File: src/rtl/r_cpu_pkg.sv
// Shared types and encodings for the R-format multi-cycle sequencer.
// State enum, funct/opcode constants and ALU control codes.
package r_cpu_pkg;

    typedef enum logic [2:0] {
        S_IDLE,
        S_FETCH,
        S_DECODE,
        S_EXEC,
        S_WB,
        S_DONE
    } state_t;

    localparam logic [5:0] OP_RTYPE = 6'd0;

    localparam logic [5:0] FN_ADD = 6'h20;
    localparam logic [5:0] FN_SUB = 6'h22;
    localparam logic [5:0] FN_AND = 6'h24;
    localparam logic [5:0] FN_OR  = 6'h25;
    localparam logic [5:0] FN_SLT = 6'h2A;
    localparam logic [5:0] FN_SRL = 6'h02;

    localparam logic [3:0] ALU_AND = 4'b0000;
    localparam logic [3:0] ALU_OR  = 4'b0001;
    localparam logic [3:0] ALU_ADD = 4'b0010;
    localparam logic [3:0] ALU_SUB = 4'b0110;
    localparam logic [3:0] ALU_SLT = 4'b0111;
    localparam logic [3:0] ALU_SRL = 4'b1000;
    localparam logic [3:0] ALU_BAD = 4'b1111;

endpackage

File: src/rtl/rfmt_decode.sv
// Combinational R-format decoder: IR -> ALU control, legality, NOP.
// The all-zero word is a legal NOP even though funct 0 is not supported.
module rfmt_decode
    import r_cpu_pkg::*;
(
    input  logic [31:0] ir,
    output logic [3:0]  alu_ctrl,
    output logic        legal,
    output logic        nop
);

    logic [5:0] opcode;
    logic [5:0] funct;

    assign opcode = ir[31:26];
    assign funct  = ir[5:0];

    always_comb begin
        alu_ctrl = ALU_BAD;
        legal    = 1'b0;
        nop      = 1'b0;
        if (ir == 32'd0) begin
            alu_ctrl = ALU_ADD;
            legal    = 1'b1;
            nop      = 1'b1;
        end else if (opcode == OP_RTYPE) begin
            legal = 1'b1;
            unique case (1'b1)
                (funct == FN_ADD): alu_ctrl = ALU_ADD;
                (funct == FN_SUB): alu_ctrl = ALU_SUB;
                (funct == FN_AND): alu_ctrl = ALU_AND;
                (funct == FN_OR):  alu_ctrl = ALU_OR;
                (funct == FN_SLT): alu_ctrl = ALU_SLT;
                (funct == FN_SRL): alu_ctrl = ALU_SRL;
                default: begin
                    alu_ctrl = ALU_BAD;
                    legal    = 1'b0;
                end
            endcase
        end
    end

endmodule

File: src/rtl/r_format_seq_ctrl.sv
// Multi-cycle FETCH/DECODE/EXEC/WB sequencer for the R-format datapath.
// Owns PC, IR, retire counter and the sticky illegal-instruction flag.
module r_format_seq_ctrl
    import r_cpu_pkg::*;
#(
    parameter int INSTR_MAX = 128,
    parameter int PC_W      = 32
) (
    input  logic            clk,
    input  logic            rst,
    input  logic            start,
    input  logic [31:0]     instr,
    output logic [PC_W-1:0] pc,
    output logic            ir_we,
    output logic            alu_we,
    output logic            reg_write,
    output logic [4:0]      rs,
    output logic [4:0]      rt,
    output logic [4:0]      rd,
    output logic [4:0]      shamt,
    output logic [3:0]      alu_ctrl,
    output logic            busy,
    output logic            done,
    output logic            illegal,
    output logic [7:0]      instr_count
);

    localparam logic [PC_W-1:0] PC_LAST = PC_W'(INSTR_MAX - 4);
    localparam logic [PC_W-1:0] PC_STEP = PC_W'(4);

    state_t      state;
    logic [31:0] ir;
    logic [3:0]  alu_q;
    logic        legal_q;
    logic        nop_q;
    logic [3:0]  dec_alu;
    logic        dec_legal;
    logic        dec_nop;

    rfmt_decode u_dec (
        .ir       (ir),
        .alu_ctrl (dec_alu),
        .legal    (dec_legal),
        .nop      (dec_nop)
    );

    assign rs    = ir[25:21];
    assign rt    = ir[20:16];
    assign rd    = ir[15:11];
    assign shamt = ir[10:6];

    // DECODE shows the live decode; it is held from EXEC onward.
    assign alu_ctrl  = (state == S_DECODE) ? dec_alu : alu_q;
    assign ir_we     = (state == S_FETCH);
    assign alu_we    = (state == S_EXEC);
    assign reg_write = (state == S_WB) && legal_q && !nop_q && (rd != 5'd0);
    assign busy      = (state == S_FETCH) || (state == S_DECODE) ||
                       (state == S_EXEC)  || (state == S_WB);
    assign done      = (state == S_DONE);

    always_ff @(posedge clk) begin
        if (rst) begin
            state       <= S_IDLE;
            pc          <= '0;
            ir          <= '0;
            alu_q       <= '0;
            legal_q     <= 1'b0;
            nop_q       <= 1'b0;
            illegal     <= 1'b0;
            instr_count <= '0;
        end else begin
            unique case (state)
                S_IDLE, S_DONE: begin
                    if (start) begin
                        state       <= S_FETCH;
                        pc          <= '0;
                        illegal     <= 1'b0;
                        instr_count <= '0;
                    end
                end
                S_FETCH: begin
                    ir    <= instr;
                    state <= S_DECODE;
                end
                S_DECODE: begin
                    alu_q   <= dec_alu;
                    legal_q <= dec_legal;
                    nop_q   <= dec_nop;
                    if (!dec_legal)
                        illegal <= 1'b1;
                    state <= S_EXEC;
                end
                S_EXEC: begin
                    state <= S_WB;
                end
                S_WB: begin
                    if (instr_count != 8'hFF)
                        instr_count <= instr_count + 8'd1;
                    if (pc == PC_LAST) begin
                        state <= S_DONE;
                    end else begin
                        pc    <= pc + PC_STEP;
                        state <= S_FETCH;
                    end
                end
                default: state <= S_IDLE;
            endcase
        end
    end

endmodule
File: config.mk
export PLATFORM = asap7
export DESIGN_NAME = r_format_seq_ctrl
export DESIGN_NICKNAME = d
export VERILOG_FILES = /design/src/rtl/r_cpu_pkg.sv /design/src/rtl/rfmt_decode.sv /design/src/rtl/r_format_seq_ctrl.sv
export SDC_FILE = /design/constraint.sdc
export NUM_CORES = 1
export LEC_CHECK = 0
export BUFFER_PORTS_ARGS = -buffer_cell BUFx4_ASAP7_75t_R
export CAP_MARGIN = 20
export CORE_UTILIZATION = 25
export CORNER = BC
export CTS_BUF_LIST = BUFx8_ASAP7_75t_R
export DETAILED_ROUTE_END_ITERATION = 12
export PLACE_DENSITY = 0.42
export SLEW_MARGIN = 20
export SYNTH_ARGS = -nofsm -noshare
export SYNTH_HDL_FRONTEND = slang
export SYNTH_SLANG_ARGS = --single-unit
File: constraint.sdc
# times in ps, capacitances in fF
create_clock -name clk -period 270 [get_ports clk]
set_input_delay 13.5 -clock clk [delete_from_list [all_inputs] [get_ports clk]]
set_output_delay 13.5 -clock clk [all_outputs]
set_load 0.5 [all_outputs]
**Word level (Yosys, flattened, before mapping)**

Cells that the tools add are included.

- Flip-flop bits (word level): 82
- Input bits: 35
- Logic and storage cells: 65
- Output and inout bits: 70

- Equal/unequal tests: 17
- Add/subtract/negate cells: 2
- Reduce and logical (&&, ||, !) cells: 18
- Muxes and demuxes: 20

Operators with widths:

| cell | number |
|---|---|
| 32-bit two-way mux | 2 |
| 32-bit case mux with 2 select lines | 1 |
| 32-bit by 3-bit adder with 32-bit output, second input constant | 1 |
| 32-bit by 7-bit equality test with 1-bit output, second input constant | 1 |
| 32-bit logical NOT | 1 |
| 6-bit equality test, second input constant | 5 |
| 4-bit case mux with 6 select lines | 1 |
| 8-bit two-way mux | 2 |
| 8-bit case mux with 2 select lines | 1 |
| 3-bit case mux with 5 select lines | 1 |
| 4-bit two-way mux | 3 |
| 3-bit AND reduction | 3 |
| 8-bit by 1-bit adder with 8-bit output, second input constant | 1 |
| 8-bit inequality test, second input constant | 1 |
| 3-bit by 2-bit equality test with 1-bit output, second input constant | 2 |
| 3-bit equality test, second input constant | 2 |
| 6-bit by 2-bit equality test with 1-bit output, second input constant | 1 |
| 6-bit logical NOT | 1 |
| 1-bit two-way mux | 6 |
| 3-bit two-way mux | 2 |
| 2-bit inequality test, second input constant | 3 |
| 6-bit OR reduction | 1 |
| 5-bit nonzero test | 1 |
| 2-bit nonzero test | 2 |
| other kinds (8) | 12 |

**Longest topological paths before layout**

Gate-level depths: netlist of the first run.

- Depth in word-level cells: 7
- Mapped depth: 8
- Depth with buffers taken out: 5

**Hierarchy**

From an unflattened synthesis of the first run, not the netlist that was laid out.

- Cells, all modules: 555
- Area, all modules: 69.488 um2

Modules (own cells, without submodules):

| module | seq. area each (um2) | cells each | area each (um2) | instances |
|---|---|---|---|---|
| r_format_seq_ctrl | 23.328 | 518 | 65.727 | 1 |
| rfmt_decode | 0.000 | 37 | 3.762 | 1 |

**Worst setup path before layout of the first run**

OpenSTA, ideal clock, no wires.

- Path type: flip-flop to flip-flop
- From: register pc[3]
- To: register pc[17]
- Library setup time: 15.2 ps
- Arrival time: 193.7 ps
- Clock period less this slack: 208.9 ps
- Path buffers: 2
- Data required time: 254.8 ps
- Cell stages (with the launch flop): 8
- Setup slack: 61.1 ps
- Cells stage by stage: DFFHQNx1 > OR5x1 > OR2x2 > OR3x1 > BUFx3 > BUFx6f > OAI21x1 > OA211x2

- Longest elaborated chain between the ends: 3
- Elaborated cells on any way between the ends: 6
- Those cells by class: add/sub: 1; eq/ne: 2; mux: 2; reduce/logical: 1

Ends and longest elaborated chain:

| element | RTL line | source |
|---|---|---|
| start: declaration | r_format_seq_ctrl.sv:13 | `output logic [PC_W-1:0] pc,` |
| start signal: assignment | r_format_seq_ctrl.sv:102 | `pc <= pc + PC_STEP;` |
| 32-bit by 3-bit adder with 32-bit output / 32-bit by 7-bit equality test with 1-bit output (equally long branches) | r_format_seq_ctrl.sv:102, r_format_seq_ctrl.sv:99 |  |
| 32-bit two-way mux / 2-bit inequality test (equally long branches) | - |  |
| 32-bit case mux with 2 select lines / 3-bit AND reduction (equally long branches) | - |  |

Parallel ways exist; a longest one is shown, timed or not. The select of a mux whose other input is x is not followed.
A chain may end at the register's enable or synchronous reset.

**Worst setup path in the final report of the first run**

- From: register ir[1]
- To: output alu_ctrl[3]

- Longest elaborated chain between the ends: 5
- Elaborated cells on any way between the ends: 11
- Those cells by class: eq/ne: 6; mux: 4; reduce/logical: 1

Ends and longest elaborated chain:

| element | RTL line | source |
|---|---|---|
| start: declaration | r_format_seq_ctrl.sv:32 | `logic [31:0] ir;` |
| start signal: assignment | r_format_seq_ctrl.sv:82 | `ir <= instr;` |
| 6-bit by 2-bit equality test with 1-bit output, or another cell as far along | rfmt_decode.sv:34 | `(funct == FN_SRL): alu_ctrl = ALU_SRL;` |
| 4-bit case mux with 6 select lines | rfmt_decode.sv:28 | `unique case (1'b1)` |
| 4-bit two-way mux | rfmt_decode.sv:26 | `end else if (opcode == OP_RTYPE) begin` |
| 4-bit two-way mux (*) | rfmt_decode.sv:22 | `if (ir == 32'd0) begin` |
| 4-bit two-way mux (*) | - |  |
| end: declaration | r_format_seq_ctrl.sv:21 | `output logic [3:0] alu_ctrl,` |

Mark *: on every way between the ends. The rest lies on a longest branch, timed or not.

==> results of run 1 <==
worst max-delay path by stage:
stage | start | slack [ps] | cells past startpoint | endpoint
floorplan | pc[3] | 61 | 7 | pc[17]
global placement | state[2] | 45 | 5 | pc[28]
detailed placement | state[2] | 45 | 5 | pc[28]
CTS | ir[1] | 11 | 6 | alu_ctrl[3]
global route | ir[1] | 4 | 6 | alu_ctrl[3]
finish | ir[1] | 12 | 6 | alu_ctrl[3]
cell type report:
cell class | count | area [um^2]
inverters | 74 | 3.25
fillers | 1133 | 171
clock buffers | 9 | 1.57
tie cells | 2 | 0.0875
well taps | 116 | 3.38
flip-flops and latches | 80 | 23.3
clock inverters | 7 | 0.467
repair buffers | 120 | 12.0
multi-input cells | 305 | 32.0
stage by stage:
stage | hold slack (ps) | instance area [um^2] | cells | utilization | power (mW)
2_1_floorplan | 24.6 | 62.7 | 510 | - | 0.692
4_1_cts | 2.22 | 76.2 | 713 | 0.308 | 1.09
6_report | 5.18 | 76.2 | 713 | 0.308 | 1.08
5_1_grt | 4.59 | 76.2 | 713 | 0.308 | 1.11
3_5_place_dp | 36.7 | 73.5 | 689 | 0.298 | 0.752
3_3_place_gp | 36.0 | 73.3 | 688 | 0.297 | 0.751
cell families after synthesis:
logic type,share of synthesized area
flops,0.373
compound gates,0.211
simple gates,0.288
other cells,0.000698
xor+xnor,0.0128
buf+inv,0.115
repair_timing:
action                    4_1_cts  5_1_grt
hold endpoints to repair       11        0
hold buffers                    8        0
gates resized for setup         0        0
routing by layer:
metal,wire length (um),vias to the layer above
M1,-,1925
M2,664,2530
M3,700,224
M4,130,49
M5,44,0
M6,0,0
M7,0,-
worst register-to-register path, delay by kind of cell, from the launching register on:
family,cells,stage delay (ps)
flops,1,50
buf+inv,1,24
simple gates,4,130
compound gates,1,12
layout by cell type, fill, tap and decap left out, types with 2 or more instances in the layout:
cell type	instances
AND3x1	23
INVx4	2
NAND3x1	2
OR3x1	19
AOI21x1	5
AND4x1	18
NOR3x1	4
BUFx8	9
AOI211x1	5
TIELOx1	2
XNOR2x2	5
AO21x1	14
OR2x2	33
OR5x1	8
BUFx3	9
DFFHQNx1	80
BUFx4	102
AND5x1	7
AO32x1	4
OA211x2	50
NOR2x1	8
OAI21x1	14
AND2x2	20
BUFx2	8
OA21x2	8
AOI221x1	2
NAND2x1	28
OA31x2	2
INVx1	74
OAI22x1	2
OR4x1	20
INVx2	4
sequential cells by signal (all words and copies together) (netlist names):
signal,flops
instr_count,8
alu_q,4
legal_q,1
nop_q,1
illegal,1
state,3
pc,30
ir,32
power by group through the flow:
stage	logic, mW	registers (mW)	clock network, mW
3_5_place_dp	0.233	0.520	0
2_1_floorplan	0.178	0.514	0
6_report	0.233	0.505	0.338
3_3_place_gp	0.231	0.520	0
4_1_cts	0.236	0.506	0.345
5_1_grt	0.245	0.507	0.356
==> summary.txt, run 1 <==
Most frequent cell after synthesis = DFFHQNx1
Starting density of the core = 0.254
TritonCTS Buffers = 9
Slew Limit Fails = 0
WP data required = 257 ps
Hold Crit Start = rst
Comb power frac = 0.216
CTS root buffer = BUFx8
Crit share post-route = 0.955
Overflow after GRT = 0
Site Rows = 58
Syn. warnings = 1
IO Port Bufs = 102
Pre-CTS setup slack = 45.1 ps
Worst-path clk slew = 13 ps
Critical path's top delay family = simple AND/OR/NAND/NOR gates
Max frequency = 3880 MHz
M4 usage = 0.0286
Async SR Flop Fraction = 0
Crit-path max cell delay = 47 ps
Vias per std cell = 6.63
Worst r2r src = pc[3]
Vias in the first global route = 4,463
CTS tree = done
Sw Share = 0.281
Crit-path cells = INVx1, OR4x1, OR4x1, OR4x1, OA211x2, BUFx4
Sum of buffers and inverters on the critical path = 2
Final WL = 1.54 mm
Yosys cell types = 35
Final ANT Viol Nets = 0
Final HPWL DP = 1.18 mm
R2r worst-path depth = 6
Slowest CP cell = DFFHQNx1
Initial DRC count = 71
Int Pwr = 0.773 mW
Clk pwr share = 0.314
Clk buf depth = 2
Die ar. = 318 um^2
Final min period = 258 ps
CORE AREA = 247 um^2
Die Width = 17.8 um
Yosys reg bits = 80
Dominant cell type by area after synthesis = DFFHQNx1
Postcts setup bufs = 0
Setup ws final = 12.1 ps
Largest net degree at the start of global routing = 40
H-Tree Depth = 3
GRT Total Usage = 0.0583
Mapped Area = 62.6 um^2
Pwr dens = 14,100 nW/um^2
Global placer's final weighted congestion = 0.551
Share of cells above drive strength 1 = 0.430
Hold Fails Final Rpt = 0
Clk_skew = 3.20 ps
M3 Track Usage GR = 0.106
Yosys top cell area share = 0.373
Clock sinks = 80
First-pass GRT wire length = 2.36 mm
Synth-to-Final Area Change = 21.6%
Worst setup path class = reg -> out
Drc violations = 0
Critical Path Source Type = flip-flop
MaxCap Viol Count = 0
Top cells by area, synth = DFFHQNx1, OA211x2, INVx1
Number of inserted diodes = 0
Sequential Power Share = 0.469
Hold path cells = 3
R2R Setup Slk = 43 ps
TritonRoute pass-1 iters = 4
DR WL/cell = 2.16 um
Clk Latency, worst-skew pair = 42 ps
Chip height = 17.8 um
Leak = 50.2 nW
Final setup fails = 0
Syn Inst Count = 509
Max VDD drop = 2.95 mV
Unrepaired setup endpoints after global routing = no
Relative slew margins = 0.755
CP arrival = 244 ps
IO Pins = 105
Ys flop type = DFFHQNx1
Post-synthesis sequential area ratio = 0.373
Switching power = 0.302 mW
Worst Hold End = instr_count[5]
Nets = 627
R2R Path End = pc[21]
GRT busiest layer = M2
Setup_tns = 0 ps
Top cells by count, synth = DFFHQNx1, INVx1, OA211x2, BUFx2, OR2x2
Worst Max-Slew Pin Slew = 78.4 ps
CP max FO = 6
Crit path capture type = output pin
Post-Syn Area per Cell = 0.123 um^2
M2 track demand over resource = 0.136
Routed vias = 4,728
Crit path top cell by count = OR4x1
Hold WC Path Type = in -> reg
Status = finished clean
Note: power is estimated with default switching activity, not from simulation.
==> run 2: changes to the inputs <==
Settings changed: ABC_AREA from default to 1, PLACE_DENSITY 0.42 to 0.41.
Clock period 270 ps to 240 ps, I/O delays scaled along.
==> summary.txt, run 2 <==
Final WL = 1.68 mm
Hold Crit Start = instr[0]
Relative slew margins = 0.505
Final min period = 230 ps
Clock sinks = 80
Yosys reg bits = 80
Die Width = 19.2 um
CTS tree = done
MaxCap Viol Count = 0
Initial DRC count = 66
Final setup fails = 0
Most frequent cell after synthesis = NAND2x1
First-pass GRT wire length = 2.65 mm
Clk pwr share = 0.323
Worst Hold End = ir[0]
R2r worst-path depth = 8
IO Port Bufs = 102
Worst Max-Slew Pin Slew = 158 ps
H-Tree Depth = 3
R2R Path End = pc[19]
Async SR Flop Fraction = 0
IO Pins = 105
WP data required = 228 ps
Clk Latency, worst-skew pair = 42 ps
Most frequent cells in the layout = NAND2x1, BUFx4, INVx1, DFFHQNx1, OA21x2
Drc violations = 0
Ys flop type = DFFHQNx1
Clk_skew = 2.91 ps
Fin area = 92.0 um^2
Chip height = 19.2 um
Nets = 798
Hold Fails Final Rpt = 0
Max VDD drop = 3.06 mV
Vias per std cell = 5.96
Top flop regs = ir (32), pc (30), instr_count (8)
CP arrival = 218 ps
Clk buf depth = 2
Leak = 58.3 nW
Max FFs per register = 32
Worst r2r src = pc[2]
Hold WC Path Type = in -> reg
TritonRoute pass-1 iters = 2
Fillers = 1,428
Final HPWL DP = 1.29 mm
Yosys top cell area share = 0.316
Sequential Power Share = 0.454
Site Rows = 63
Die ar. = 368 um^2
Syn Inst Count = 626
R2R Setup Slk = 16 ps
Final ANT Viol Nets = 0
Syn. warnings = 1
Largest register by flop count = ir
Vias in the first global route = 5,219
Dominant cell type by area after synthesis = DFFHQNx1
Max frequency = 4350 MHz
Pwr dens = 13,400 nW/um^2
Post-Syn Area per Cell = 0.118 um^2
DR WL/cell = 1.87 um
Largest net degree at the start of global routing = 43
CP max FO = 4
Top cells by count, synth = NAND2x1, INVx1, DFFHQNx1, OA21x2
Worst-path clk slew = 13 ps
TritonCTS Buffers = 9
Status = finished clean
Most common cell after layout, fill and taps aside = NAND2x1
Global placer's final weighted congestion = 0.542
Starting density of the core = 0.254
GRT Total Usage = 0.0571
Yosys cell types = 30
CORE AREA = 291 um^2
Top cells by area, synth = DFFHQNx1, NAND2x1, AOI21x1
Placed cell area = 85.3 um^2
M4 usage = 0.0242
GRT busiest layer = M2
Int Pwr = 0.876 mW
Post-synthesis sequential area ratio = 0.316
Overflow after GRT = 0
Hold WS = 2.71 ps
Critical Path Source Type = flip-flop
Worst setup path class = reg -> out
Crit path capture type = output pin
Synth-to-Final Area Change = 24.7%
Crit share post-route = 0.959
Sw Share = 0.291
M3 Track Usage GR = 0.112
Comb power frac = 0.224
Routed vias = 5,324
Slew Limit Fails = 0
Switching power = 0.360 mW
Share of cells above drive strength 1 = 0.398
CTS root buffer = BUFx8
Mapped Area = 73.8 um^2
Number of inserted diodes = 0
M2 track demand over resource = 0.126
Hold path cells = 3
-- run 2: logic make-up (layout without fill, tap and decap cells) --
kind of cell | Yosys count | after routing | synth area share
and+or+nand+nor | 244 | 244 | 0.319
xor gates and xnor gates | 19 | 19 | 0.0413
other | 1 | 2 | 0.000592
DFF | 80 | 80 | 0.316
AOI/OAI and AO/OA | 148 | 148 | 0.219
buffers and inverters | 134 | 275 | 0.104
-- run 2: worst max-delay path by stage --
stage / endpoint / startpoint / cells after the start / slack (ps)
finish: alu_ctrl[3] / ir[0] / 9 / 10
global route: alu_ctrl[3] / ir[0] / 9 / -0.5
CTS: alu_ctrl[3] / state[1] / 7 / 2
detailed placement: pc[19] / pc[2] / 8 / 19
global placement: pc[19] / pc[2] / 8 / 20
floorplan: pc[14] / state[1] / 10 / 37
-- run 2: through the flow --
stage                     TNS [ps]   util  instances  setup WS [ps]  power, mW
after floorplan                  0      -        627           36.5      0.777
after global placement           0  0.293        819           20.3      0.833
after detailed placement         0  0.293        819           19.4      0.834
after CTS                        0  0.315        891           2.29       1.25
after global routing        -0.742  0.316        894         -0.489       1.28
final                            0  0.316        894           9.90       1.24
-- run 2: layout make-up --
cell class	instances	area, um^2	share of cell area
Sequential cell	80	23.3	0.254
Timing Repair Buffer	171	15.8	0.172
Inverter	88	3.95	0.0429
Clock inverter	7	0.773	0.00840
Tap cell	126	3.67	0.0399
Multi-Input combinational cell	411	42.8	0.465
Clock buffer	9	1.57	0.0171
Tie cell	2	0.0875	0.000950
-- run 2: routing by layer --
metal  share of wire  routed length, um
M2              0.42                700
M3              0.48                801
M4             0.076                128
M5             0.026                 44
M6                 0                  0
M7                 0                  0
-- run 2: repair_timing --
| action | in CTS | in global routing |
|---|---|---|
| pin swaps | 0 | 4 |
| endpoints found under the setup margin | 3 | 3 |
| resized for setup | 2 | 0 |
| hold buffers | 55 | 0 |
| setup buffers | 1 | 3 |
| endpoints found under the hold margin | 33 | 0 |
-- run 2: critical path: stages, from the launching register on --
cell      delay (ps)
DFFHQNx1          43
AND2x2            20
NAND2x1           14
NOR2x1            12
NAND2x1           13
NOR2x1            13
NOR2x1            19
NAND2x1           13
NAND2x1           10
BUFx4             18
-- run 2: power groups by stage --
stage | clock [mW] | sequential (mW) | combinational, mW
after floorplan | 0 | 0.577 | 0.200
after global placement | 0 | 0.579 | 0.254
after detailed placement | 0 | 0.579 | 0.255
after CTS | 0.409 | 0.562 | 0.277
after global routing | 0.426 | 0.562 | 0.292
final | 0.399 | 0.561 | 0.276
==> run 3: changes to the inputs <==
Settings changed: BUFFER_PORTS_ARGS -buffer_cell BUFx4_ASAP7_75t_R to -buffer_cell BUFx2_ASAP7_75t_R, CORE_UTILIZATION 25 to 29, PLACE_DENSITY 0.41 to 0.46.
==> summary.txt, run 3 (same netlist as run 2, synthesis figures left out) <==
Largest net degree at the start of global routing = 43
WL M2 = 693 um
MaxCap Viol Count = 0
CTS tree = done
Max FFs per register = 32
Crit path top cell by count = NAND2x1
GRT Total Usage = 0.0618
Die Width = 18.0 um
DR WL M4 = 101 um
Vias per std cell = 5.96
DR WL/cell = 1.79 um
Worst setup path endpoint = alu_ctrl[0]
Worst-path clk slew = 14 ps
Fin util = 0.355
Most common cell after layout, fill and taps aside = BUFx2
TritonRoute pass-1 iters = 4
IO Pins = 105
Number of inserted diodes = 0
Pwr dens = 13,700 nW/um^2
Unrepaired setup endpoints after global routing = no
Hold WS = 3.01 ps
Clk buf depth = 2
Final min period = 231 ps
Crit path depth = 7
Highest metal layer with signal wires = M5
Vias in the first global route = 5,289
Final HPWL DP = 1.20 mm
Nets = 798
Most frequent cells in the layout = BUFx2, NAND2x1, INVx1, DFFHQNx1, OA21x2
R2R Setup Slk = 17 ps
Worst r2r src = state[0]
Leak = 54.7 nW
Clk Latency, worst-skew pair = 43 ps
H-Tree Depth = 3
Critical path's top delay family = simple AND/OR/NAND/NOR gates
Crit-path max cell delay = 55 ps
IO Port Bufs = 102
R2R Path End = pc[23]
Crit path capture type = output pin
WL M3 = 747 um
Worst setup path class = reg -> out
R2r worst-path depth = 9
Final setup fails = 0
Post-layout power = 1.22 mW
Routed vias = 5,265
Overflow after GRT = 0
Hold Fails Final Rpt = 0
Critical Path Source Type = flip-flop
Die ar. = 322 um^2
Global placer's final weighted congestion = 0.538
Status = finished clean
Relative slew margins = 0.518
Final WL = 1.58 mm
Slew Limit Fails = 0
Chip height = 18.0 um
Top flop regs = ir (32), pc (30), instr_count (8)
Synth-to-Final Area Change = 19.9%
First-pass GRT wire length = 2.57 mm
Crit-path cells = INVx3, AND3x2, INVx1, NOR2x1, NAND2x1, NAND2x1, BUFx2
Setup crit start = state[1]
CP max FO = 10
Max frequency = 4320 MHz
Worst Max-Slew Pin Slew = 154 ps
CORE AREA = 249 um^2
Crit share post-route = 0.964
Slowest CP cell = DFFHQNx2
Final ANT Viol Nets = 0
Fillers = 1,258
WP data required = 228 ps
CTS root buffer = BUFx8
Initial DRC count = 67
Site Rows = 58
Sum of buffers and inverters on the critical path = 3
Starting density of the core = 0.296
Clk_skew = 3.37 ps
Max VDD drop = 3.38 mV
Share of cells above drive strength 1 = 0.398
TritonCTS Buffers = 9
Hold WC Path Type = in -> reg
Clock sinks = 80
Setup_tns = 0 ps
CP arrival = 219 ps
Largest register by flop count = ir
Drc violations = 0
run 3: cell types whose count changed in the layout (fill, tap and decap cells not counted), sizes merged:
cell     change
BUF          +1
CKINVDC      -1
run 3: layer usage:
| metal | track usage | vias up |
|---|---|---|
| M1 | - | 2229 |
| M2 | 0.142 | 2815 |
| M3 | 0.121 | 178 |
| M4 | 0.0212 | 43 |
| M5 | 0.0184 | 0 |
| M6 | 0 | 0 |
| M7 | 0 | - |
run 3: area by class of cell:
type                            instances  area, um^2  share of cell area
Timing Repair Buffer                  171        12.8               0.144
Inverter                               88        3.95              0.0446
Sequential cell                        80        23.3               0.264
Tie cell                                2      0.0875            0.000988
Multi-Input combinational cell        411        42.8               0.484
Clock inverter                          6       0.423             0.00478
Clock buffer                           10        1.75              0.0198
Tap cell                              116        3.38              0.0382
run 3: through the flow:
stage                     area (um^2)  cells  setup WS, ps
final                            88.5    884          8.54
after global routing             88.5    884          1.17
after CTS                        88.3    882          1.73
after detailed placement         82.0    809          23.3
after global placement           82.0    809          23.6
after floorplan                  73.9    627          36.5
run 3: how the worst min path moves through the flow:
stage                          from      to  slack, ps  cells after the start
after global routing       instr[1]   ir[1]          1                      3
after floorplan           instr[10]  ir[10]         18                      1
final                     instr[28]  ir[28]          3                      3
after global placement    instr[18]  ir[18]         29                      2
after CTS                  instr[5]   ir[5]        0.2                      3
after detailed placement  instr[15]  ir[15]         29                      2
run 3: timing repair:
item | 4_1_cts | 5_1_grt
hold buffers | 57 | 0
hold endpoints to repair | 33 | 0
endpoints found under the setup margin | 3 | 3
gates resized for setup | 1 | 1
setup buffers | 0 | 2
run 3: tightest hold or removal path, stage by stage:
cell	delay, ps
BUFx2	10
BUFx2	12
OA211x2	21
run 3: where the power goes:
group / switching (mW) / internal, mW / total [mW]
registers: 0.0191 / 0.543 / 0.562
clock network: 0.201 / 0.200 / 0.400
logic: 0.128 / 0.125 / 0.253
total: 0.348 / 0.868 / 1.22
